This design was run with a modified .lib file in place of the original IHP SG13G2 PDK's. Gate delays, capacitances and power were changed (see the excerpt below), so these are not the results of the original IHP SG13G2. The PDK's .lef, .gds and wire RC files are unchanged.

--- src/rtl/date_pkg.sv ---
// BCD calendar constants and helpers shared by the date stage.
// Purely combinational definitions: no latency, no flow control.
package date_pkg;

    localparam logic [7:0] JAN = 8'h01;
    localparam logic [7:0] FEB = 8'h02;
    localparam logic [7:0] MAR = 8'h03;
    localparam logic [7:0] APR = 8'h04;
    localparam logic [7:0] MAY = 8'h05;
    localparam logic [7:0] JUN = 8'h06;
    localparam logic [7:0] JUL = 8'h07;
    localparam logic [7:0] AUG = 8'h08;
    localparam logic [7:0] SEP = 8'h09;
    localparam logic [7:0] OCT = 8'h10;
    localparam logic [7:0] NOV = 8'h11;
    localparam logic [7:0] DEC = 8'h12;

    localparam logic [7:0] DAYS_28 = 8'h28;
    localparam logic [7:0] DAYS_29 = 8'h29;
    localparam logic [7:0] DAYS_30 = 8'h30;
    localparam logic [7:0] DAYS_31 = 8'h31;

    // Year mod 4 == 0 without a divider: tens parity selects which ones digits qualify.
    function automatic logic is_leap_bcd(input logic [3:0] year1, input logic [3:0] year0);
        if (!year1[0])
            return (year0 == 4'd0) || (year0 == 4'd4) || (year0 == 4'd8);
        else
            return (year0 == 4'd2) || (year0 == 4'd6);
    endfunction

    function automatic logic [7:0] bcd_inc(input logic [7:0] v);
        logic [3:0] tens;
        logic [3:0] ones;
        tens = v[7:4];
        ones = v[3:0];
        if (ones >= 4'd9) begin
            ones = 4'd0;
            tens = (tens >= 4'd9) ? 4'd0 : tens + 4'd1;
        end else begin
            ones = ones + 4'd1;
        end
        return {tens, ones};
    endfunction

    function automatic logic bcd_ok(input logic [7:0] v);
        return (v[7:4] <= 4'd9) && (v[3:0] <= 4'd9);
    endfunction

endpackage

--- src/rtl/date_cal_if.sv ---
// Date-stage bus: advance/set requests in, BCD digit pairs and status pulses out.
// Signals only; no latency or handshake of its own.
interface date_cal_if;

    logic       day_en;
    logic       set_en;
    logic [7:0] set_day;
    logic [7:0] set_month;
    logic [7:0] set_year;
    logic [3:0] day1;
    logic [3:0] day0;
    logic [3:0] month1;
    logic [3:0] month0;
    logic [3:0] year1;
    logic [3:0] year0;
    logic       century_en;
    logic       set_err;

    modport master (
        output day_en, set_en, set_day, set_month, set_year,
        input  day1, day0, month1, month0, year1, year0, century_en, set_err
    );

    modport slave (
        input  day_en, set_en, set_day, set_month, set_year,
        output day1, day0, month1, month0, year1, year0, century_en, set_err
    );

endinterface

--- src/rtl/month_len.sv ---
// Last day of a BCD month, given whether the year is leap.
// Combinational, zero latency, no backpressure; unknown months report 31.
module month_len
    import date_pkg::*;
#(
    parameter int LEAP_EN = 1
) (
    input  logic [7:0] month,
    input  logic       leap,
    output logic [7:0] last_day
);

    always_comb begin
        last_day = DAYS_31;
        case (month)
            APR, JUN, SEP, NOV: last_day = DAYS_30;
            FEB:                last_day = ((LEAP_EN != 0) && leap) ? DAYS_29 : DAYS_28;
            default:            last_day = DAYS_31;
        endcase
    end

endmodule

--- src/rtl/date_cal.sv ---
// BCD day/month/year calendar advanced by day_en, with a validated set port.
// 1-cycle latency, registered outputs; set_en wins over day_en, no backpressure.
module date_cal
    import date_pkg::*;
#(
    parameter logic [7:0] RST_YEAR = 8'h00,
    parameter int         LEAP_EN  = 1
) (
    input  logic         clk_i,
    input  logic         rst,
    date_cal_if.slave    bus
);

    logic [7:0] day_q, month_q, year_q;
    logic       century_q, set_err_q;

    logic [7:0] cur_last, set_last;
    logic       cur_leap, set_leap;

    logic       month_ok, day_wrap, year_wrap;
    logic [7:0] nxt_day, nxt_month, nxt_year;
    logic       set_ok;

    assign cur_leap = is_leap_bcd(year_q[7:4], year_q[3:0]);
    assign set_leap = is_leap_bcd(bus.set_year[7:4], bus.set_year[3:0]);

    month_len #(.LEAP_EN(LEAP_EN)) u_cur_len (
        .month    (month_q),
        .leap     (cur_leap),
        .last_day (cur_last)
    );

    month_len #(.LEAP_EN(LEAP_EN)) u_set_len (
        .month    (bus.set_month),
        .leap     (set_leap),
        .last_day (set_last)
    );

    // Illegal register contents fall through to the wrap path so one day_en recovers.
    always_comb begin
        month_ok  = bcd_ok(month_q) && (month_q >= JAN) && (month_q <= DEC);
        day_wrap  = !month_ok || !bcd_ok(day_q) || (day_q >= cur_last);
        year_wrap = 1'b0;
        nxt_day   = day_wrap ? 8'h01 : bcd_inc(day_q);
        nxt_month = month_q;
        nxt_year  = year_q;
        if (!month_ok) begin
            nxt_month = JAN;
        end else if (day_wrap) begin
            if (month_q == DEC) begin
                nxt_month = JAN;
                nxt_year  = bcd_inc(year_q);
                year_wrap = (year_q == 8'h99);
            end else begin
                nxt_month = bcd_inc(month_q);
            end
        end
    end

    always_comb begin
        set_ok = bcd_ok(bus.set_day) && bcd_ok(bus.set_month) && bcd_ok(bus.set_year)
              && (bus.set_month >= JAN) && (bus.set_month <= DEC)
              && (bus.set_day >= 8'h01) && (bus.set_day <= set_last);
    end

    always_ff @(posedge clk_i or posedge rst) begin
        if (rst) begin
            day_q     <= 8'h01;
            month_q   <= JAN;
            year_q    <= RST_YEAR;
            century_q <= 1'b0;
            set_err_q <= 1'b0;
        end else begin
            century_q <= 1'b0;
            set_err_q <= 1'b0;
            if (bus.set_en) begin
                if (set_ok) begin
                    day_q   <= bus.set_day;
                    month_q <= bus.set_month;
                    year_q  <= bus.set_year;
                end else begin
                    set_err_q <= 1'b1;
                end
            end else if (bus.day_en) begin
                day_q     <= nxt_day;
                month_q   <= nxt_month;
                year_q    <= nxt_year;
                century_q <= year_wrap;
            end
        end
    end

    assign bus.day1       = day_q[7:4];
    assign bus.day0       = day_q[3:0];
    assign bus.month1     = month_q[7:4];
    assign bus.month0     = month_q[3:0];
    assign bus.year1      = year_q[7:4];
    assign bus.year0      = year_q[3:0];
    assign bus.century_en = century_q;
    assign bus.set_err    = set_err_q;

endmodule

--- src/flat_wrapper.sv ---
// flat-port wrapper written by rule: the top's interface ports become plain ports
module date_cal_flat import date_pkg::*;
#(
    parameter logic [7:0] RST_YEAR = 8'h00,
    parameter int         LEAP_EN  = 1
)
  (clk_i, rst, bus_day_en, bus_set_en, bus_set_day, bus_set_month, bus_set_year, bus_day1, bus_day0, bus_month1, bus_month0, bus_year1, bus_year0, bus_century_en, bus_set_err);
  date_cal_if bus_i ();
  input  logic clk_i;
  input  logic rst;
  input wire logic [$bits(bus_i.day_en)-1:0] bus_day_en;
  input wire logic [$bits(bus_i.set_en)-1:0] bus_set_en;
  input wire logic [$bits(bus_i.set_day)-1:0] bus_set_day;
  input wire logic [$bits(bus_i.set_month)-1:0] bus_set_month;
  input wire logic [$bits(bus_i.set_year)-1:0] bus_set_year;
  output wire logic [$bits(bus_i.day1)-1:0] bus_day1;
  output wire logic [$bits(bus_i.day0)-1:0] bus_day0;
  output wire logic [$bits(bus_i.month1)-1:0] bus_month1;
  output wire logic [$bits(bus_i.month0)-1:0] bus_month0;
  output wire logic [$bits(bus_i.year1)-1:0] bus_year1;
  output wire logic [$bits(bus_i.year0)-1:0] bus_year0;
  output wire logic [$bits(bus_i.century_en)-1:0] bus_century_en;
  output wire logic [$bits(bus_i.set_err)-1:0] bus_set_err;
  assign bus_i.day_en = bus_day_en;
  assign bus_i.set_en = bus_set_en;
  assign bus_i.set_day = bus_set_day;
  assign bus_i.set_month = bus_set_month;
  assign bus_i.set_year = bus_set_year;
  assign bus_day1 = bus_i.day1;
  assign bus_day0 = bus_i.day0;
  assign bus_month1 = bus_i.month1;
  assign bus_month0 = bus_i.month0;
  assign bus_year1 = bus_i.year1;
  assign bus_year0 = bus_i.year0;
  assign bus_century_en = bus_i.century_en;
  assign bus_set_err = bus_i.set_err;
  date_cal #(.RST_YEAR(RST_YEAR), .LEAP_EN(LEAP_EN)) u_core (.clk_i(clk_i), .rst(rst), .bus(bus_i));
endmodule
--- config.mk ---
export PLATFORM = ihp-sg13g2
export DESIGN_NAME = date_cal_flat
export DESIGN_NICKNAME = d
export VERILOG_FILES = /design/src/rtl/date_pkg.sv /design/src/rtl/date_cal_if.sv /design/src/rtl/month_len.sv /design/src/rtl/date_cal.sv /design/src/flat_wrapper.sv
export SDC_FILE = /design/constraint.sdc
export NUM_CORES = 1
export LEC_CHECK = 0
export ABC_AREA = 1
export BUFFER_PORTS_ARGS = -buffer_cell sg13g2_buf_4
export CORE_ASPECT_RATIO = 0.75
export CORE_MARGIN = 25
export CORE_UTILIZATION = 60
export DETAILED_ROUTE_END_ITERATION = 6
export GPL_TIMING_DRIVEN = 0
export HOLD_SLACK_MARGIN = 0.06
export LIB_FILES = /design/modified/sg13g2_stdcell_typ_1p20V_25C.lib
export PLACE_DENSITY = 0.88
export RECOVER_POWER = 100
export SLEW_MARGIN = 30
export SYNTH_ARGS = -nofsm -noshare
export SYNTH_HDL_FRONTEND = slang
export SYNTH_SLANG_ARGS = --single-unit
--- constraint.sdc ---
create_clock -name clk_i -period 2.8 [get_ports clk_i]
set_input_delay 0.56 -clock clk_i [delete_from_list [all_inputs] [get_ports clk_i]]
set_output_delay 0.56 -clock clk_i [all_outputs]
set_load 0.01 [all_outputs]
--- ihp-sg13g2_excerpts/config.mk ---
# Some lines of ihp-sg13g2/config.mk
# The design's config.mk overrides what is set with ?=.
export DONT_USE_CELLS += \
sg13g2_lgcp_1 \
sg13g2_sighold \
sg13g2_slgcp_1 \
sg13g2_dfrbp_2
export IO_PLACER_V ?= Metal2
export IO_PLACER_H ?= Metal3
export MIN_ROUTING_LAYER    ?= Metal2
export MAX_ROUTING_LAYER    ?= Metal5
--- ihp-sg13g2_excerpts/tech.lef ---
# Some lines of ihp-sg13g2/lef/sg13g2_tech.lef
LAYER Metal1
  TYPE ROUTING ;
  DIRECTION HORIZONTAL ;
  PITCH 0.42 ;
  WIDTH 0.16 ;
END Metal1
LAYER Metal2
  TYPE ROUTING ;
  DIRECTION VERTICAL ;
  PITCH 0.48 ;
  WIDTH 0.20 ;
END Metal2
LAYER Metal3
  TYPE ROUTING ;
  DIRECTION HORIZONTAL ;
  PITCH 0.42 ;
  WIDTH 0.20 ;
END Metal3
LAYER Metal4
  TYPE ROUTING ;
  DIRECTION VERTICAL ;
  PITCH 0.48 ;
  WIDTH 0.20 ;
END Metal4
LAYER Metal5
  TYPE ROUTING ;
  DIRECTION HORIZONTAL ;
  PITCH 0.42 ;
  WIDTH 0.20 ;
END Metal5
# Some lines of ihp-sg13g2/lef/sg13g2_stdcell.lef
SITE CoreSite
  CLASS CORE ;
  SIZE 0.48 BY 3.78 ;
END CoreSite
--- ihp-sg13g2_excerpts/setRC.tcl ---
# Some lines of ihp-sg13g2/setRC.tcl
# kohm/um and pF/um, for estimates until the routed wires are extracted.
set_layer_rc -layer Metal2 -resistance 2.53519E-03 -capacitance 1.69121E-04
set_layer_rc -layer Metal3 -resistance 1.54329E-03 -capacitance 1.82832E-04
set_layer_rc -layer Metal4 -resistance 6.31424E-04 -capacitance 1.66454E-04
set_layer_rc -layer Metal5 -resistance 6.84051E-04 -capacitance 8.57431E-05
set_wire_rc -signal -resistance 2.07259E-03 -capacitance 1.73072E-04
set_wire_rc -clock -resistance 2.48603E-03 -capacitance 1.44812E-04
--- ihp-sg13g2_excerpts/modified/cells.lib ---
/* Modified .lib (not the original IHP SG13G2 values) */
/* An excerpt, not the whole library; the values are the modified ones that the flow read. It holds,
   for a selection of cell families, the type with the most total area after synthesis (run 1). It
   also covers part of the worst setup path after synthesis (run 1). Some of that path's arcs have
   their delay table, with only the index points near the path's slews and loads. Further tables are
   examples, with their first few index points only. Other cells, attributes and tables are omitted.
   */
/* /design/modified/sg13g2_stdcell_typ_1p20V_25C.lib (modified) */
library (sg13g2_stdcell_typ_1p20V_25C) {
  delay_model : table_lookup;
  capacitive_load_unit (1,pf);
  leakage_power_unit : "1pW";
  time_unit : "1ns";
  voltage_unit : "1V";
  nom_voltage : 1.2;
  power_lut_template (POWER_7x7ds1) {
    variable_1 : input_transition_time;
    variable_2 : total_output_net_capacitance;
  }
  lu_table_template (TIMING_DELAY_7x7ds1) {
    variable_1 : input_net_transition;
    variable_2 : total_output_net_capacitance;
  }
  power_lut_template (passive_POWER_7x1ds1) {
    variable_1 : input_transition_time;
  }
  cell (sg13g2_a21oi_1) {
    area : 9.072;
    cell_leakage_power : 88.1473;
    pin (Y) {
      direction : "output";
      function : "!((A1*A2)+B1)";
      max_capacitance : 0.3;
      timing () {
        related_pin : "A1";
        timing_sense : negative_unate;
        timing_type : combinational;
        cell_rise (TIMING_DELAY_7x7ds1) {
          index_1 ("0.0186, 0.0966");
          index_2 ("0.001, 0.0234");
          values ( \
            "0.059576, 0.226953", \
            "0.0922627, 0.268176" \
          );
        }
      }
    }
    pin (A1) {
      direction : "input";
      capacitance : 0.00259197;
    }
    pin (A2) {
      direction : "input";
      capacitance : 0.00262256;
    }
    pin (B1) {
      direction : "input";
      capacitance : 0.00247533;
    }
  }
  cell (sg13g2_and2_1) {
    area : 9.072;
    cell_leakage_power : 195.406;
    pin (X) {
      direction : "output";
      function : "(A*B)";
      max_capacitance : 0.3;
      timing () {
        related_pin : "A";
        timing_sense : positive_unate;
        timing_type : combinational;
        cell_rise (TIMING_DELAY_7x7ds1) {
          index_1 ("0.0186, 0.0966, 0.174");
          index_2 ("0.001, 0.0234");
          values ( \
            "0.0841978, 0.171554", \
            "0.125079, 0.213671", \
            "0.151906, 0.241548" \
          );
        }
      }
    }
    pin (A) {
      direction : "input";
      capacitance : 0.00325448;
    }
    pin (B) {
      direction : "input";
      capacitance : 0.00324623;
    }
  }
  cell (sg13g2_buf_2) {
    area : 9.072;
    cell_leakage_power : 270.502;
    pin (X) {
      direction : "output";
      function : "A";
      max_capacitance : 0.6;
      timing () {
        related_pin : "A";
        timing_sense : positive_unate;
        timing_type : combinational;
        cell_rise (TIMING_DELAY_7x7ds1) {
          index_1 ("0.0186, 0.0966");
          index_2 ("0.001, 0.0468, 0.078");
          values ( \
            "0.0734495, 0.165325, 0.222657", \
            "0.122496, 0.215787, 0.273056" \
          );
        }
      }
    }
    pin (A) {
      direction : "input";
      capacitance : 0.00220018;
    }
  }
  cell (sg13g2_dfrbpq_1) {
    area : 48.9888;
    cell_leakage_power : 382.887;
    pin (Q) {
      direction : "output";
      function : "IQ";
      max_capacitance : 0.3;
      timing () {
        related_pin : "CLK";
        timing_sense : non_unate;
        timing_type : rising_edge;
        cell_rise (TIMING_DELAY_7x7ds1) {
          index_1 ("0.0186, 0.0966");
          index_2 ("0.001, 0.0234, 0.039");
          values ( \
            "0.135991, 0.192754, 0.230439", \
            "0.168678, 0.225941, 0.263727" \
          );
        }
      }
    }
    pin (CLK) {
      direction : "input";
      capacitance : 0.0034344;
      internal_power () {
        rise_power (passive_POWER_7x1ds1) {
          index_1 ("0.0186, 0.0966, 0.174");
          values ( \
            "0.00839557, 0.00810198, 0.00812204" \
          );
        }
      }
    }
    pin (D) {
      direction : "input";
      capacitance : 0.00176033;
    }
    pin (RESET_B) {
      direction : "input";
      capacitance : 0.00630746;
    }
    ff (IQ,IQN) {
      clear : "RESET_B'";
      clocked_on : "CLK";
      next_state : "D";
    }
  }
  cell (sg13g2_inv_1) {
    area : 5.4432;
    cell_leakage_power : 49.7725;
    pin (Y) {
      direction : "output";
      function : "!(A)";
      max_capacitance : 0.3;
      internal_power () {
        related_pin : "A";
        rise_power (POWER_7x7ds1) {
          index_1 ("0.0186, 0.0966, 0.174");
          index_2 ("0.001, 0.0234");
          values ( \
            "0.00170057, 0.00218683", \
            "0.00170007, 0.00191615", \
            "0.00190557, 0.00185377" \
          );
        }
      }
    }
    pin (A) {
      direction : "input";
      capacitance : 0.0026954;
    }
  }
  cell (sg13g2_inv_4) {
    area : 10.8864;
    pin (Y) {
      direction : "output";
      function : "!(A)";
      max_capacitance : 1.2;
      timing () {
        related_pin : "A";
        timing_sense : negative_unate;
        timing_type : combinational;
        cell_rise (TIMING_DELAY_7x7ds1) {
          index_1 ("0.174, 0.3294");
          index_2 ("0.001, 0.0936");
          values ( \
            "0.0356926, 0.15072", \
            "0.0431972, 0.199461" \
          );
        }
      }
    }
    pin (A) {
      direction : "input";
      capacitance : 0.0105478;
    }
  }
  cell (sg13g2_nand2_1) {
    area : 7.2576;
    cell_leakage_power : 66.6214;
    pin (Y) {
      direction : "output";
      function : "!(A*B)";
      max_capacitance : 0.3;
      internal_power () {
        related_pin : "B";
        rise_power (POWER_7x7ds1) {
          index_1 ("0.0186, 0.0966, 0.174");
          index_2 ("0.001, 0.0234");
          values ( \
            "0.00143861, 0.00154742", \
            "0.00132611, 0.00144703", \
            "0.0014119, 0.00140155" \
          );
        }
      }
    }
    pin (A) {
      direction : "input";
      capacitance : 0.00256848;
    }
    pin (B) {
      direction : "input";
      capacitance : 0.00265053;
    }
  }
  cell (sg13g2_nand3_1) {
    area : 9.072;
    pin (Y) {
      direction : "output";
      function : "!(A*B*C)";
      max_capacitance : 0.3;
      timing () {
        related_pin : "A";
        timing_sense : negative_unate;
        timing_type : combinational;
        cell_fall (TIMING_DELAY_7x7ds1) {
          index_1 ("0.0186, 0.0966");
          index_2 ("0.001, 0.0234");
          values ( \
            "0.0404152, 0.165824", \
            "0.063867, 0.199715" \
          );
        }
      }
      timing () {
        related_pin : "C";
        timing_sense : negative_unate;
        timing_type : combinational;
        cell_fall (TIMING_DELAY_7x7ds1) {
          index_1 ("0.0186, 0.0966");
          index_2 ("0.001, 0.0234");
          values ( \
            "0.052579, 0.177112", \
            "0.0762615, 0.205862" \
          );
        }
      }
    }
    pin (A) {
      direction : "input";
      capacitance : 0.002563;
    }
    pin (B) {
      direction : "input";
      capacitance : 0.00267845;
    }
    pin (C) {
      direction : "input";
      capacitance : 0.00265146;
    }
  }
  cell (sg13g2_nand3b_1) {
    area : 12.7008;
    pin (Y) {
      direction : "output";
      function : "!(!A_N*B*C)";
      max_capacitance : 0.3;
      timing () {
        related_pin : "A_N";
        timing_sense : positive_unate;
        timing_type : combinational;
        cell_rise (TIMING_DELAY_7x7ds1) {
          index_1 ("0.0186, 0.0966, 0.174");
          index_2 ("0.001, 0.0234, 0.039");
          values ( \
            "0.0505153, 0.10994, 0.149805", \
            "0.0812792, 0.141286, 0.181286", \
            "0.100816, 0.16123, 0.201283" \
          );
        }
      }
    }
    pin (A_N) {
      direction : "input";
      capacitance : 0.00197808;
    }
    pin (B) {
      direction : "input";
      capacitance : 0.00264605;
    }
    pin (C) {
      direction : "input";
      capacitance : 0.00266096;
    }
  }
  cell (sg13g2_nor2_1) {
    area : 7.2576;
    cell_leakage_power : 111.117;
    pin (Y) {
      direction : "output";
      function : "!(A+B)";
      max_capacitance : 0.3;
    }
    pin (A) {
      direction : "input";
      capacitance : 0.00328393;
    }
    pin (B) {
      direction : "input";
      capacitance : 0.00315258;
    }
  }
  cell (sg13g2_nor2_2) {
    area : 10.8864;
    pin (Y) {
      direction : "output";
      function : "!(A+B)";
      max_capacitance : 0.3;
      timing () {
        related_pin : "B";
        timing_sense : negative_unate;
        timing_type : combinational;
        cell_rise (TIMING_DELAY_7x7ds1) {
          index_1 ("0.0186, 0.0966");
          index_2 ("0.001, 0.0234");
          values ( \
            "0.0385155, 0.123153", \
            "0.0639653, 0.16522" \
          );
        }
      }
    }
    pin (A) {
      direction : "input";
      capacitance : 0.00626759;
    }
    pin (B) {
      direction : "input";
      capacitance : 0.00605267;
    }
  }
  cell (sg13g2_o21ai_1) {
    area : 9.072;
    cell_leakage_power : 197.558;
    pin (Y) {
      direction : "output";
      function : "!((A1+A2)*B1)";
      max_capacitance : 0.3;
      timing () {
        related_pin : "A1";
        timing_sense : negative_unate;
        timing_type : combinational;
        cell_rise (TIMING_DELAY_7x7ds1) {
          index_1 ("0.0186, 0.0966, 0.174");
          index_2 ("0.001, 0.0234, 0.039");
          values ( \
            "0.0975886, 0.326495, 0.483237", \
            "0.139209, 0.373807, 0.530961", \
            "0.166271, 0.414297, 0.572027" \
          );
        }
      }
    }
    pin (A1) {
      direction : "input";
      capacitance : 0.00316926;
    }
    pin (A2) {
      direction : "input";
      capacitance : 0.00314016;
    }
    pin (B1) {
      direction : "input";
      capacitance : 0.00301705;
    }
  }
  cell (sg13g2_xnor2_1) {
    area : 14.5152;
    cell_leakage_power : 259.04;
    pin (Y) {
      direction : "output";
      function : "!(A^B)";
      max_capacitance : 0.3;
      timing () {
        related_pin : "A";
        timing_sense : non_unate;
        timing_type : combinational;
        cell_rise (TIMING_DELAY_7x7ds1) {
          index_1 ("0.0186, 0.0966");
          index_2 ("0.001, 0.0234, 0.039");
          values ( \
            "0.056028, 0.192007, 0.284637", \
            "0.0843959, 0.22514, 0.318145" \
          );
        }
      }
    }
    pin (A) {
      direction : "input";
      capacitance : 0.00635262;
    }
    pin (B) {
      direction : "input";
      capacitance : 0.00574979;
    }
  }
}
# results with the modified .lib
Yosys cells after proc, flatten, opt, wreduce, memory -nomap -nowiden. Cells that the tools add are included.

Register bits: 26. Bits in latches: 0. RAM bits: 0. Bits in read-only memories: 0. Input port bits: 28. Word-level logic and storage cells: 137. Memories kept: 0.

Add/sub/neg operators: 6. $mul: 0. Div/mod/pow operators: 0. $lt $le $gt $ge: 23. Eq/ne operators: 23. Shift operators: 0. Multiplexer cells: 38. Bitwise gates (word level): 0. Reduce and logical (&&, ||, !) cells: 39.

Operators with widths (count): 8-bit two-way mux (16); 4-bit <= comparator, second input constant (10); 4-bit two-way mux (9); 8-bit by 3-bit == test with 1-bit output, second input constant (4); 4-bit by 1-bit adder with 4-bit output, second input constant (6); 8-bit by 5-bit == test with 1-bit output, second input constant (3); 4-bit greater-or-equal comparator, second input constant (6); 8-bit by 1-bit greater-or-equal comparator with 1-bit output, second input constant (3); 5-bit case mux with 2 select lines (2); 4-bit by 3-bit == test with 1-bit output, second input constant (4); 8-bit by 2-bit == test with 1-bit output, second input constant (2); 8-bit by 4-bit == test with 1-bit output, second input constant (2); 8-bit by 5-bit <= comparator with 1-bit output, second input constant (2); 1-bit logical AND (13); 1-bit two-way mux (11); 2-bit nonzero test (5); 4-bit by 2-bit == test with 1-bit output, second input constant (2); 4-bit == test, second input constant (2); 8-bit == test, second input constant (1); 8-bit by 6-bit greater-or-equal comparator with 1-bit output (1); 8-bit by 6-bit <= comparator with 1-bit output (1); 4-bit zero test (2); 1-bit logical OR (8); 4-bit OR reduction (2); other kinds (10) (12).

Longest topological paths before layout. Gate-level depths: netlist (run 1).

Depth after elaboration: 12. Gate-level depth with buffers: 18. Depth with buffers taken out: 18.

By module. From an unflattened synthesis (run 1), not the netlist that was laid out.

Cell total of the unflattened synthesis: 450. Area total of the unflattened synthesis: 4521.5 um^2.

By module, submodules not included: date_cal (times used 1, cells each 386, area an instance 4028.0 um^2); month_len (times used 2, cells each 32, area an instance 246.8 um^2).

Worst setup path after synthesis (run 1). OpenSTA, ideal clock, no wires.

Path type: in2reg. Start point: in bus_set_month[2]. End point: reg u_core.year_q[4]. Library setup time: 0.101 ns. Data arrival time: 1.464 ns. Data required time: 2.699 ns. Setup slack: 1.235 ns. Cell stages on the path: 12. Cells stage by stage: nor2_1 > inv_1 > nor2_2 > nand3b_1 > nand2b_1 > nor2_1 > nand3_1 > nand2_2 > nand3_1 > inv_4 > nand3_1 > nand2_2.

Word-level cells in the longest chain between the ends: 10.

RTL lines: start: declaration (RTL line flat_wrapper.sv:14) `input wire logic [$bits(bus_i.set_month)-1:0] bus_set_month;`; parallel branches: the longest is 7 deep, another holds 8-bit by 6-bit <= comparator with 1-bit output; 1-bit logical AND * (RTL line date_cal.sv:63) `&& (bus.set_day >= 8'h01) && (bus.set_day <= set_last);`; 2-bit by 1-bit inequality test with 1-bit output (no line) *; 6-bit AND reduction (no line) *; end signal: assignment (RTL line date_cal.sv:80) `year_q <= bus.set_year;`; end signal: assignment (RTL line date_cal.sv:87) `year_q <= nxt_year;`; end: declaration (RTL line date_cal.sv:14) `logic [7:0] day_q, month_q, year_q;`.

Every way passes the cells marked *. A chain may end at the register's enable or synchronous reset.

Worst setup path in the final report (run 1).
Start point: in bus_set_month[2]. End point: reg u_core.year_q[6].

Same word-level chain as after synthesis.

Use of the excerpt's cells after synthesis (run 1).
Cells by type: dfrbpq_1 (count 26, area of all instances 1273.7 um^2); nand2_1 (count 137, area of all instances 994.3 um^2); inv_1 (count 70, area of all instances 381.0 um^2); nand3_1 (count 38, area of all instances 344.7 um^2); o21ai_1 (count 21, area of all instances 190.5 um^2); nor2_1 (count 9, area of all instances 65.3 um^2); nand3b_1 (count 5, area of all instances 63.5 um^2); xnor2_1 (count 4, area of all instances 58.1 um^2); inv_4 (count 3, area of all instances 32.7 um^2); buf_2 (count 3, area of all instances 27.2 um^2); a21oi_1 (count 2, area of all instances 18.1 um^2); nor2_2 (count 1, area of all instances 10.9 um^2); and2_1 (count 1, area of all instances 9.1 um^2); other types (9) (count 37, area of all instances 390.1 um^2); total (count 357, area of all instances 3859.2 um^2).

Cell delays on the worst setup path before layout (run 1). OpenSTA, ideal clock, no wires.

Path type: in2reg. Arrival at the input port: 0.5600 ns.

Arcs: nor2_1 (arc A to Y, transitions fall to rise, input transition 0.0000 ns, fanout 2, output load 0.0054 pF, cell delay 0.0761 ns); inv_1 (arc A to Y, transitions rise to fall, input transition 0.0748 ns, fanout 2, output load 0.0084 pF, cell delay 0.0542 ns); nor2_2 (arc B to Y, transitions fall to rise, input transition 0.0397 ns, fanout 3, output load 0.0075 pF, cell delay 0.0714 ns); nand3b_1 (arc A_N to Y, transitions rise to rise, input transition 0.0650 ns, fanout 1, output load 0.0028 pF, cell delay 0.0736 ns); nand2b_1 (arc B to Y, transitions rise to fall, input transition 0.0350 ns, fanout 1, output load 0.0031 pF, cell delay 0.0476 ns); nor2_1 (arc B to Y, transitions fall to rise, input transition 0.0320 ns, fanout 2, output load 0.0052 pF, cell delay 0.0802 ns); nand3_1 (arc C to Y, transitions rise to fall, input transition 0.0801 ns, fanout 1, output load 0.0049 pF, cell delay 0.0936 ns); nand2_2 (arc A to Y, transitions fall to rise, input transition 0.0641 ns, fanout 9, output load 0.0288 pF, cell delay 0.0737 ns); nand3_1 (arc A to Y, transitions rise to fall, input transition 0.0686 ns, fanout 5, output load 0.0205 pF, cell delay 0.1704 ns); inv_4 (arc A to Y, transitions fall to rise, input transition 0.1753 ns, fanout 8, output load 0.0208 pF, cell delay 0.0604 ns); nand3_1 (arc A to Y, transitions rise to fall, input transition 0.0504 ns, fanout 1, output load 0.0049 pF, cell delay 0.0725 ns); nand2_2 (arc A to Y, transitions fall to rise, input transition 0.0645 ns, fanout 1, output load 0.0018 pF, cell delay 0.0300 ns).

Data arrival time: 1.4638 ns. Data required time: 2.6990 ns. Setup slack: 1.2352 ns.

# results with the modified .lib
==> results of run 1 <==
[layer usage]
layer	GRT usage (%)	vias to the layer above	wire, um
Metal2	19.16	1052	4570
Metal1	-	1236	-
Metal5	0	-	23
Metal4	0.6568	2	632
Metal3	11.43	111	3806
[critical path, delay by kind of cell]
kind	cells	cell delay, ns
buf+inv	4	0.59
simple gates	10	1.12
[layout make-up]
type                            count  share of cell area, %
Multi-Input combinational cell    248                  45.39
Sequential cell                    26                  28.13
Timing Repair Buffer               59                  13.62
Inverter                           78                  9.736
Clock buffer                        7                  2.244
Buffer                              5                 0.8814
[power breakdown]
part,internal (mW),total (mW),switching [mW]
combinational,0.208,0.529,0.321
clock,0.106,0.202,0.0965
sequential,0.488,0.576,0.0885
total,0.801,1.31,0.506
[cell usage after synthesis]
| cell type | number |
|---|---|
| nor2_2 | 1 |
| inv_4 | 3 |
| nor4_1 | 1 |
| xnor2_1 | 4 |
| nand2b_1 | 7 |
| nand4_1 | 8 |
| nand2_2 | 11 |
| nand3_1 | 38 |
| xor2_1 | 2 |
| inv_1 | 70 |
| o21ai_1 | 21 |
| dfrbpq_1 | 26 |
| buf_2 | 3 |
| nand2_1 | 137 |
| a21o_1 | 1 |
| buf_1 | 1 |
| buf_8 | 1 |
| a21oi_1 | 2 |
| nand3b_1 | 5 |
| inv_2 | 5 |
| and2_1 | 1 |
| nor2_1 | 9 |
[sequential cells by signal, indices dropped and copies added (netlist names)]
register               count
u_core.month_q             8
u_core.year_q              8
u_core.bus.century_en      1
u_core.day_q               8
u_core.bus.set_err         1
[worst max-delay path by stage]
stage,startpoint,endpoint,depth (start not counted)
after detailed placement,bus_set_month[2],u_core.year_q[4]$_DFFE_PP0P_,14
after CTS,bus_set_month[2],u_core.year_q[6]$_DFFE_PP0P_,14
final,bus_set_month[2],u_core.year_q[6]$_DFFE_PP0P_,14
after global placement,bus_set_month[2],u_core.year_q[6]$_DFFE_PP0P_,13
after global routing,bus_set_month[2],u_core.year_q[4]$_DFFE_PP0P_,14
after floorplan,bus_set_month[2],u_core.year_q[4]$_DFFE_PP0P_,12
[logic make-up after synthesis]
| family | count (synthesis) | synth area share, % |
|---|---|---|
| buf+inv | 83 | 13.16 |
| simple gates | 218 | 45.84 |
| compound gates | 24 | 5.736 |
| flops | 26 | 33.00 |
| xor+xnor | 6 | 2.257 |
[through the flow]
| step | area (um^2) | std cells |
|---|---|---|
| floorplan | 3859 | 357 |
| global placement | 4614 | 409 |
| detailed placement | 4665 | 416 |
| CTS | 4766 | 423 |
| global route | 4529 | 423 |
| finish | 4529 | 423 |
[layout by cell type (no fill, tap or decap), types with 2 or more instances in the layout]
cell / instances
buf_1: 36
dlygate4sd2_1: 2
o21ai_1: 21
xor2_1: 2
a21oi_1: 2
nand2_2: 6
inv_1: 73
nand3_1: 38
nor2_1: 10
nand2b_1: 7
buf_2: 2
xnor2_1: 4
nand2_1: 142
inv_4: 2
dfrbpq_1: 26
buf_4: 31
nand4_1: 8
nand3b_1: 5
inv_2: 3
==> qor.csv, run 1 <==
metric;value;unit
synth_top_area_share;33.00;%
diodes;0;
grt_max_degree;9;
min_from;u_core.day_q[7]$_DFFE_PP0P_;
crit_chain;buf_1 > nor2_1 > inv_1 > nor2_1 > nand3b_1 > nand2b_1 > nor2_1 > nand3_1 > nand2_1 > buf_1 > nand3_1 > inv_1 > nand3_1 > nand2_2;
maxCapViolCount;0;
antenna_left;0;
taps;0;
grt_overflow_total;0;
leakagePower;101.7;nW
critical-path-max-stage-delay;0.26;ns
yosys_warnings;1;
cts_root_buf;buf_4;
hpwl;7314;um
start_kind;primary input;
drive_gt1_share;10.40;%
critPathArrivalTime;2.27;ns
fin_hold_ws;0.2532;ns
register_area;1274;um^2
gp_congestion;0.5222;
grt_pass1_wl;14660;um
min_to;u_core.day_q[7]$_DFFE_PP0P_;
portBuffers;52;
fin_util;76.47;%
fmax;0.4763;GHz
fill_cells;294;
r2r_slack;1.00;ns
postCtsHoldBufs;0;
ctsResizeCount;0;
synth_area_leaders;dfrbpq_1 33%, nand2_1 26%, inv_1 9.9%;
dp_slack;0.6228;ns
die_x;142.6;um
drt_iter0_markers;245;
hold_path_depth;2;
power_density;288.8;nW/um^2
final.period_utilization;74.98;%
die_h;119.5;um
syn_area;3859;um^2
cp_slowest_cell;nand3_1;
multi_input_area;2056;um^2
final-hold-violation-count;0;
drv_fanout;0;
numCtsBuffers;5;
syn_inst;357;
power;1.308;mW
synth.distinct_cells;22;
rows;17;
final_nets;451;
timing.rr.end;u_core.month_q[7]$_DFFE_PP0P_;
initial_core_util;65.17;%
fp.dieArea;17030;um^2
synth_fp_nets;385;
grt_use_total;7.574;%
timing.rr.start;u_core.month_q[0]$_DFFE_PP1P_;
area_growth_syn_to_layout;17.35;%
fin_tns_setup;0;ns
synth_largest_area_cell;dfrbpq_1;
synth_seq_cells;26;
crit_required;2.97;ns
via_per_inst;5.676;
postSynthAreaPerCell;10.81;um^2
hold_path.class;flop to flop;
clk_pin_slew_worst_paths;0.07;ns
finalSetupViolCount;0;
run_status;complete, no violations;
cts_tree;built;
ff2ff_path_depth;12;
vias;2401;
critical_path.endpoint_type;flop;
clockBufferDepth;2;
rsz0062_at_grt;false;
vdd_drop_max;2.133;mV
clk_latency;0.27;ns
dr.pass1.iters;4;
relSlewSlack;85.40;%
antenna_found_initial;0;
slew_violations;0;
worst_slew_pin_slew;0.3660;ns
core;5922;um^2
clock-sinks;26;
crit_path_max_fanout;8;
layout_setup_ws;0.7005;ns
ios;54;
postCtsSetupBuffers;0;
drt-wirelength-per-cell;21.35;um
seq_area_frac_synth;33.00;%
period_minus_slack;2.100;ns
cts_htree_levels;2;
crit_type;primary input to flop;
grt_pass1_vias;2325;
drc;0;
routed_wl;9032;um
fin_worst_skew;0.01225;ns
(Power assumes the default switching activity.)
==> run 2: changes to the inputs <==
--- a/config.mk
+++ b/config.mk
@@ -9,12 +9,12 @@
 export BUFFER_PORTS_ARGS = -buffer_cell sg13g2_buf_4
 export CORE_ASPECT_RATIO = 0.75
 export CORE_MARGIN = 25
-export CORE_UTILIZATION = 60
+export CORE_UTILIZATION = 51
 export DETAILED_ROUTE_END_ITERATION = 6
 export GPL_TIMING_DRIVEN = 0
 export HOLD_SLACK_MARGIN = 0.06
 export LIB_FILES = /design/modified/sg13g2_stdcell_typ_1p20V_25C.lib
-export PLACE_DENSITY = 0.88
+export PLACE_DENSITY = 0.8
 export RECOVER_POWER = 100
 export SLEW_MARGIN = 30
 export SYNTH_ARGS = -nofsm -noshare
==> constraint.sdc (replaced) <==
create_clock -name clk_i -period 1.9 [get_ports clk_i]
set_input_delay 0.38 -clock clk_i [delete_from_list [all_inputs] [get_ports clk_i]]
set_output_delay 0.38 -clock clk_i [all_outputs]
set_load 0.01 [all_outputs]
# results with the modified .lib
==> qor.csv, run 2 (synthesis results as in run 1) <==
metric;value;unit;change
cts_htree_levels;2;;unchanged
clk_latency;0.27;ns;about the same
core;7171;um^2;was 5922 um^2
critical-path-max-stage-delay;0.29;ns;was 0.26 ns
wl_metal3;3799;um;was 3806 um
fmax;0.5866;GHz;
numCtsBuffers;5;;unchanged
crit_top_cell;nand3_1;;
ios;54;;unchanged
critPathArrivalTime;1.87;ns;was 2.27 ns
clockBufferDepth;2;;unchanged
gp_congestion;0.4974;;was 0.5222
grt_pass1_wl;13740;um;was 14660 um
finalSetupViolCount;0;;unchanged
start_kind;primary input;;unchanged
cts_tree;built;;unchanged
mostFrequentLayoutCells;141 x nand2_1, 72 x inv_1, 38 x nand3_1;;was 142 x nand2_1, 73 x inv_1, 38 x nand3_1
antenna_found_initial;0;;unchanged
via_per_inst;5.473;;was 5.676
crit_required;2.07;ns;was 2.97 ns
cts_root_buf;buf_4;;unchanged
multi_input_area;2063;um^2;was 2056 um^2
power_density;425.4;nW/um^2;was 288.8 nW/um^2
dr.pass1.iters;4;;unchanged
period_minus_slack;1.705;ns;
drc;0;;unchanged
leakagePower;162.5;nW;was 101.7 nW
fill_cells;416;;was 294
routed_wl;8725;um;was 9032 um
top_regs;u_core.day_q (8), u_core.month_q (8), u_core.year_q (8);;unchanged
ff2ff_path_depth;13;;was 12
clock-sinks;26;;unchanged
clk_pin_slew_worst_paths;0.07;ns;about the same
slew_violations;0;;unchanged
vdd_drop_max;10.48;mV;was 2.133 mV
final.period_utilization;89.72;%;
hold_path.class;flop to flop;;unchanged
final_nets;451;;unchanged
worst_slew_pin_slew;0.3535;ns;was 0.3660 ns
power;1.955;mW;was 1.308 mW
initial_core_util;53.82;%;was 65.17%
postCtsSetupBuffers;0;;unchanged
crit_chain;buf_4 > nor2_1 > inv_1 > nor2_2 > nand3b_1 > nand2b_1 > nor2_1 > nand3_1 > nand2_2 > buf_1 > nand3_1 > inv_4 > nand3_1 > nand2_2;;was buf_1 > nor2_1 > inv_1 > nor2_1 > nand3b_1 > nand2b_1 > nor2_1 > nand3_1 > nand2_1 > buf_1 > nand3_1 > inv_1 > nand3_1 > nand2_2
cp_slowest_cell;nand3_1;;unchanged
fin_worst_skew;0.01507;ns;was 0.01225 ns
run_status;complete, no violations;;unchanged
cp.buffers_inverters;4;;unchanged
drt-wirelength-per-cell;20.63;um;was 21.35 um
min_from;u_core.day_q[7]$_DFFE_PP0P_;;unchanged
grt_overflow_total;0;;unchanged
final_common_cell;nand2_1;;unchanged
critical_path.endpoint_type;flop;;unchanged
min_to;u_core.day_q[7]$_DFFE_PP0P_;;unchanged
r2r_slack;0.27;ns;was 1.00 ns
drive_gt1_share;11.82;%;was 10.40%
portBuffers;52;;unchanged
timing.rr.start;u_core.month_q[0]$_DFFE_PP1P_;;unchanged
area_growth_syn_to_layout;19.09;%;was 17.35%
crit_type;primary input to flop;;unchanged
taps;0;;unchanged
rsz0062_at_grt;false;;unchanged
fin_hold_ws;0.2517;ns;was 0.2532 ns
hpwl;7339;um;was 7314 um
vias;2315;;was 2401
grt_use_total;6.333;%;was 7.574%
antenna_left;0;;unchanged
drv_fanout;0;;unchanged
fin_util;64.09;%;was 76.47%
register_area;1274;um^2;unchanged
drt-metal2-wl;4675;um;was 4570 um
dr_wl_metal4;238;um;was 632 um
final-hold-violation-count;0;;unchanged
die_x;150.4;um;was 142.6 um
die_h;125.3;um;was 119.5 um
post-place-cells;416;;unchanged
relSlewSlack;85.90;%;was 85.40%
drt_iter0_markers;127;;was 245
timing.rr.end;u_core.day_q[5]$_DFFE_PP0P_;;was u_core.month_q[7]$_DFFE_PP0P_
fin_cells;423;;unchanged
diodes;0;;unchanged
fp.dieArea;18860;um^2;was 17030 um^2
rows;19;;was 17
grt_pass1_vias;2224;;was 2325
crit_family;simple AND/OR/NAND/NOR gates;;unchanged
maxCapViolCount;0;;unchanged
grt_max_degree;9;;unchanged
hold_path_depth;2;;unchanged
crit_path_max_fanout;8;;unchanged
==> run 2: changes by cell type in the layout (fill, tap and decap cells not counted), sizes merged <==
cell         before  now
buf              69   65
dlygate4sd2       2    6
==> run 2: worst max-delay path by stage <==
stage | slack, ns | cells past startpoint | to | from
floorplan | 0.52 | 12 | u_core.year_q[4]$_DFFE_PP0P_ | bus_set_month[2]
global placement | 0.18 | 13 | u_core.year_q[6]$_DFFE_PP0P_ | bus_set_month[2]
detailed placement | -0.11 | 14 | u_core.year_q[6]$_DFFE_PP0P_ | bus_set_month[2]
CTS | 0.16 | 14 | u_core.year_q[6]$_DFFE_PP0P_ | bus_set_month[2]
global route | 0.04 | 14 | u_core.year_q[6]$_DFFE_PP0P_ | bus_set_month[2]
finish | 0.20 | 14 | u_core.year_q[5]$_DFFE_PP0P_ | bus_set_month[2]
==> run 2: worst register-to-register path, stage delays in order, from the launching register on <==
cell and delay [ns]:
dfrbpq_1 0.17, buf_8 0.10, nand4_1 0.14, nand3b_1 0.27, nand2_1 0.07, nand3_1 0.08
inv_1 0.05, nand4_1 0.19, inv_1 0.18, nand2_1 0.07, nand2_1 0.08, inv_1 0.06
nand2_1 0.04, nand2_2 0.03
==> run 2: metrics by stage <==
stage	setup slack (ns)	setup TNS (ns)	cell area, um^2
final	0.1953	0	4596
after global routing	0.03784	0	4596
after CTS	0.1608	0	4766
after detailed placement	-0.1087	-0.6480	4665
after global placement	0.1761	0	4614
after floorplan	0.5152	0	3859
==> run 2: timing repair <==
item	in CTS	in global routing
endpoints found under the setup margin	0	2
hold buffers	0	0
resized for setup	0	0
==> run 2: report_power, final <==
part / internal (mW) / total [mW] / switching, mW
clock: 0.155 / 0.293 / 0.137
combinational: 0.337 / 0.811 / 0.474
sequential: 0.719 / 0.851 / 0.132
total: 1.21 / 1.96 / 0.743
==> run 2: metal layers <==
metal / up-vias / track usage (%) / part of all wire (%)
Metal1: 1240 / - / -
Metal2: 1013 / 16.18 / 54
Metal4: 2 / 0.1686 / 2.7
Metal3: 60 / 9.677 / 44
Metal5: - / 0 / 0.14
==> run 2: area by class of cell <==
class | instances | share of cell area [%]
sequential | 26 | 27.71
inverter | 78 | 9.712
clock buffer | 7 | 2.211
timing repair buffer | 59 | 14.21
buffer | 5 | 1.263
multi-input combinational | 248 | 44.89
==> run 3: changes to the inputs <==
--- a/config.mk
+++ b/config.mk
@@ -5,16 +5,15 @@
 export SDC_FILE = /design/constraint.sdc
 export NUM_CORES = 1
 export LEC_CHECK = 0
-export ABC_AREA = 1
 export BUFFER_PORTS_ARGS = -buffer_cell sg13g2_buf_4
 export CORE_ASPECT_RATIO = 0.75
 export CORE_MARGIN = 25
-export CORE_UTILIZATION = 51
+export CORE_UTILIZATION = 50
 export DETAILED_ROUTE_END_ITERATION = 6
 export GPL_TIMING_DRIVEN = 0
 export HOLD_SLACK_MARGIN = 0.06
 export LIB_FILES = /design/modified/sg13g2_stdcell_typ_1p20V_25C.lib
-export PLACE_DENSITY = 0.8
+export PLACE_DENSITY = 0.79
 export RECOVER_POWER = 100
 export SLEW_MARGIN = 30
 export SYNTH_ARGS = -nofsm -noshare
# results with the modified .lib
==> qor.csv, run 3 <==
metric;value;unit;change
run_status;finished, violations left;;was complete, no violations
violations;setup timing;;
area_growth_syn_to_layout;36.24;%;was 19.09%
fin_util;71.40;%;was 64.09%
ios;54;;unchanged
antenna_left;0;;unchanged
syn_inst;266;;was 357
hold_path.class;flop to flop;;unchanged
maxCapViolCount;0;;unchanged
clk_pin_slew_worst_paths;0.07;ns;about the same
leakagePower;164.5;nW;was 162.5 nW
routed_wl;10030;um;was 8725 um
initial_core_util;52.40;%;was 53.82%
critical-path-max-stage-delay;0.19;ns;was 0.29 ns
rows;19;;unchanged
power_density;419.8;nW/um^2;was 425.4 nW/um^2
fill_cells;342;;was 416
grt_use_total;7.121;%;was 6.333%
fp.dieArea;18720;um^2;was 18860 um^2
slew_violations;0;;unchanged
drv_fanout;0;;unchanged
crit_required;2.07;ns;about the same
grt_use_metal3;12.41;%;was 9.677%
clockBufferDepth;2;;unchanged
drive_gt1_share;18.75;%;was 11.82%
crit_path_max_fanout;8;;unchanged
fin_cells;384;;was 423
grt_pass1_wl;15220;um;was 13740 um
synth_common_cells;28 x o21ai_1, 26 x dfrbpq_1, 18 x nor2_1, 16 x nor3_1, 15 x nand2_1;;was 137 x nand2_1, 70 x inv_1, 38 x nand3_1, 26 x dfrbpq_1, 21 x o21ai_1
portBuffers;53;;was 52
grt_overflow_total;0;;unchanged
diodes;0;;unchanged
postSynthAreaPerCell;14.06;um^2;was 10.81 um^2
relSlewSlack;85.68;%;was 85.90%
multi_input_area;2261;um^2;was 2063 um^2
synth_simple_gate_area_share;32.80;%;was 45.84%
drc;0;;unchanged
grt_pass1_vias;2375;;was 2224
post-place-cells;333;;was 416
clk_latency;0.26;ns;was 0.27 ns
synth_comb_area_leader;simple AND/OR/NAND/NOR gates;;unchanged
hpwl;7677;um;was 7339 um
cp.buffers_inverters;6;;was 4
grt_util_metal2;16.33;%;was 16.18%
internal_power;1.415;mW;was 1.212 mW
cp_slowest_cell;nor4_2;;was nand3_1
crit_family;buffers and inverters;;was simple AND/OR/NAND/NOR gates
final_common_cell;buf_1;;was nand2_1
clock-sinks;26;;unchanged
synth_most_common_cell;o21ai_1;;was nand2_1
vias;2413;;was 2315
swShare;33.84;%;was 38.00%
layout_setup_ws;-0.03916;ns;was 0.1953 ns
synth_fp_nets;294;;was 385
crit_type;primary input to flop;;unchanged
synth.distinct_cells;35;;was 22
metal4_usage;0.09718;%;was 0.1686%
pwr-share-clk;13.5;%;was 15.0%
final_nets;412;;was 451
power_frac_comb;50.7;%;was 41.5%
dr_wl_metal4;566;um;was 238 um
gp_congestion;0.5700;;was 0.4974
wl_metal3;4905;um;was 3799 um
start_kind;primary input;;unchanged
synth_xor_area_share;1.165;%;was 2.257%
p_seq_share;35.8;%;was 43.5%
register_area;1274;um^2;unchanged
grt_max_degree;9;;unchanged
fmax;0.5157;GHz;was 0.5866 GHz
dpl_cell_area;4610;um^2;was 4665 um^2
period_minus_slack;1.939;ns;was 1.705 ns
cts_htree_levels;2;;unchanged
drt_iter0_markers;139;;was 127
synth-compound-area-share;19.79;%;was 5.736%
final.period_utilization;102.1;%;was 89.72%
drt-metal2-wl;4552;um;was 4675 um
die_x;149.9;um;was 150.4 um
taps;0;;unchanged
synth_largest_area_cell;dfrbpq_1;;unchanged
cts_tree;built;;unchanged
cts_root_buf;buf_4;;unchanged
mostFrequentLayoutCells;73 x buf_1, 36 x buf_4, 28 x o21ai_1;;was 141 x nand2_1, 72 x inv_1, 38 x nand3_1
worst_slew_pin_slew;0.3590;ns;was 0.3535 ns
finalSetupViolCount;3;;was 0
synth_seq_cells;26;;unchanged
synth_area_leaders;dfrbpq_1 34%, o21ai_1 6.8%, mux2_1 4.9%;;was dfrbpq_1 33%, nand2_1 26%, inv_1 9.9%
critical_path.endpoint_type;flop;;unchanged
critPathArrivalTime;2.11;ns;was 1.87 ns
yosys_warnings;1;;unchanged
rsz0062_at_grt;true;;was false
synthFlopType;dfrbpq_1;;unchanged
final-hold-violation-count;0;;unchanged
seq_area_frac_synth;34.06;%;was 33.00%
dr.pass1.iters;4;;unchanged
power.switching;723.7;uW;was 743.0 uW
syn_area;3739;um^2;was 3859 um^2
fin_worst_skew;0.004425;ns;was 0.01507 ns
muxShareOfSynthArea;4.852;%;was 0%
die_h;124.9;um;was 125.3 um
via_per_inst;6.284;;was 5.473
synth_top_area_share;34.06;%;was 33.00%
stdcell_area;5095;um^2;was 4596 um^2
crit_chain;buf_16 > buf_1 > or2_1 > o21ai_1 > nand4_1 > buf_2 > nor4_2 > buf_1 > a221oi_1 > buf_2 > buf_8 > or3_1 > a21o_1;;was buf_4 > nor2_1 > inv_1 > nor2_2 > nand3b_1 > nand2b_1 > nor2_1 > nand3_1 > nand2_2 > buf_1 > nand3_1 > inv_4 > nand3_1 > nand2_2
top_regs;u_core.day_q (8), u_core.month_q (8), u_core.year_q (8);;unchanged
antenna_found_initial;0;;unchanged
vdd_drop_max;3.865;mV;was 10.48 mV
fin_hold_ws;0.2832;ns;was 0.2517 ns
top_usage_layer;Metal2;;unchanged
core;7136;um^2;was 7171 um^2
numCtsBuffers;5;;unchanged
drt-wirelength-per-cell;26.11;um;was 20.63 um
run 3: power by group through the flow:
stage	combinational [mW]	sequential (mW)	clock (mW)
after floorplan	0.614	0.772	0
after global placement	0.934	0.770	0
after detailed placement	0.967	0.773	0
after CTS	1.08	0.775	0.293
after global routing	1.18	0.783	0.313
final	1.09	0.766	0.288
run 3: kinds of logic after synthesis:
kind of cell / Yosys count
AOI/OAI and AO/OA: 70
muxes: 10
DFF: 26
xor gates and xnor gates: 3
buffers and inverters: 29
and+or+nand+nor: 128
run 3: final timing paths:
check,cells after the start,start,end,slack (ns)
hold / removal,1,u_core.month_q[6]$_DFFE_PP0P_,u_core.month_q[6]$_DFFE_PP0P_,0.28
max in group asynchronous,5,rst,u_core.day_q[4]$_DFFE_PP0P_,0.33
min in group asynchronous,3,rst,u_core.month_q[4]$_DFFE_PP0P_,0.73
setup reg to reg,10,u_core.month_q[3]$_DFFE_PP0P_,u_core.month_q[4]$_DFFE_PP0P_,0
hold reg to reg,1,u_core.month_q[6]$_DFFE_PP0P_,u_core.month_q[6]$_DFFE_PP0P_,0.28
setup / recovery,13,bus_set_month[2],u_core.day_q[5]$_DFFE_PP0P_,-0.04
run 3: repair_timing:
action | 4_1_cts | 5_1_grt
gates resized for setup | 20 | 20
cloned | 0 | 0
endpoints found under the setup margin | 21 | 21
setup buffers | 31 | 18
hold buffers | 0 | 0
pin swaps | 12 | 14
run 3: metal layers:
| layer | vias to the layer above | share of wire [%] |
|---|---|---|
| Metal4 | 2 | 5.6 |
| Metal2 | 1083 | 45 |
| Metal5 | - | 0.010 |
| Metal1 | 1212 | - |
| Metal3 | 116 | 49 |
run 3: area by class of cell:
cell class / count / area share (%)
multi-input combinational: 211 / 44.37
sequential: 26 / 25.00
timing repair buffer: 113 / 23.93
inverter: 14 / 1.531
clock buffer: 7 / 1.994
buffer: 13 / 3.170
run 3: worst register-to-register path: cells and delay by family, from the launching register on:
family	cells	stage delay, ns
buffers and inverters	3	0.46
multiplexers	1	0.24
flip-flops	1	0.19
AND/OR/NAND/NOR	3	0.37
AO/OA/AOI/OAI	3	0.55
run 3: through the flow:
stage	TNS [ns]	power (mW)	setup slack, ns
floorplan	0	1.387	0.06231
global placement	-3.240	1.704	-0.3314
detailed placement	-5.878	1.740	-0.5251
CTS	-0.004177	2.151	-0.004177
global route	-1.241	2.272	-0.1370
finish	-0.05843	2.139	-0.03916
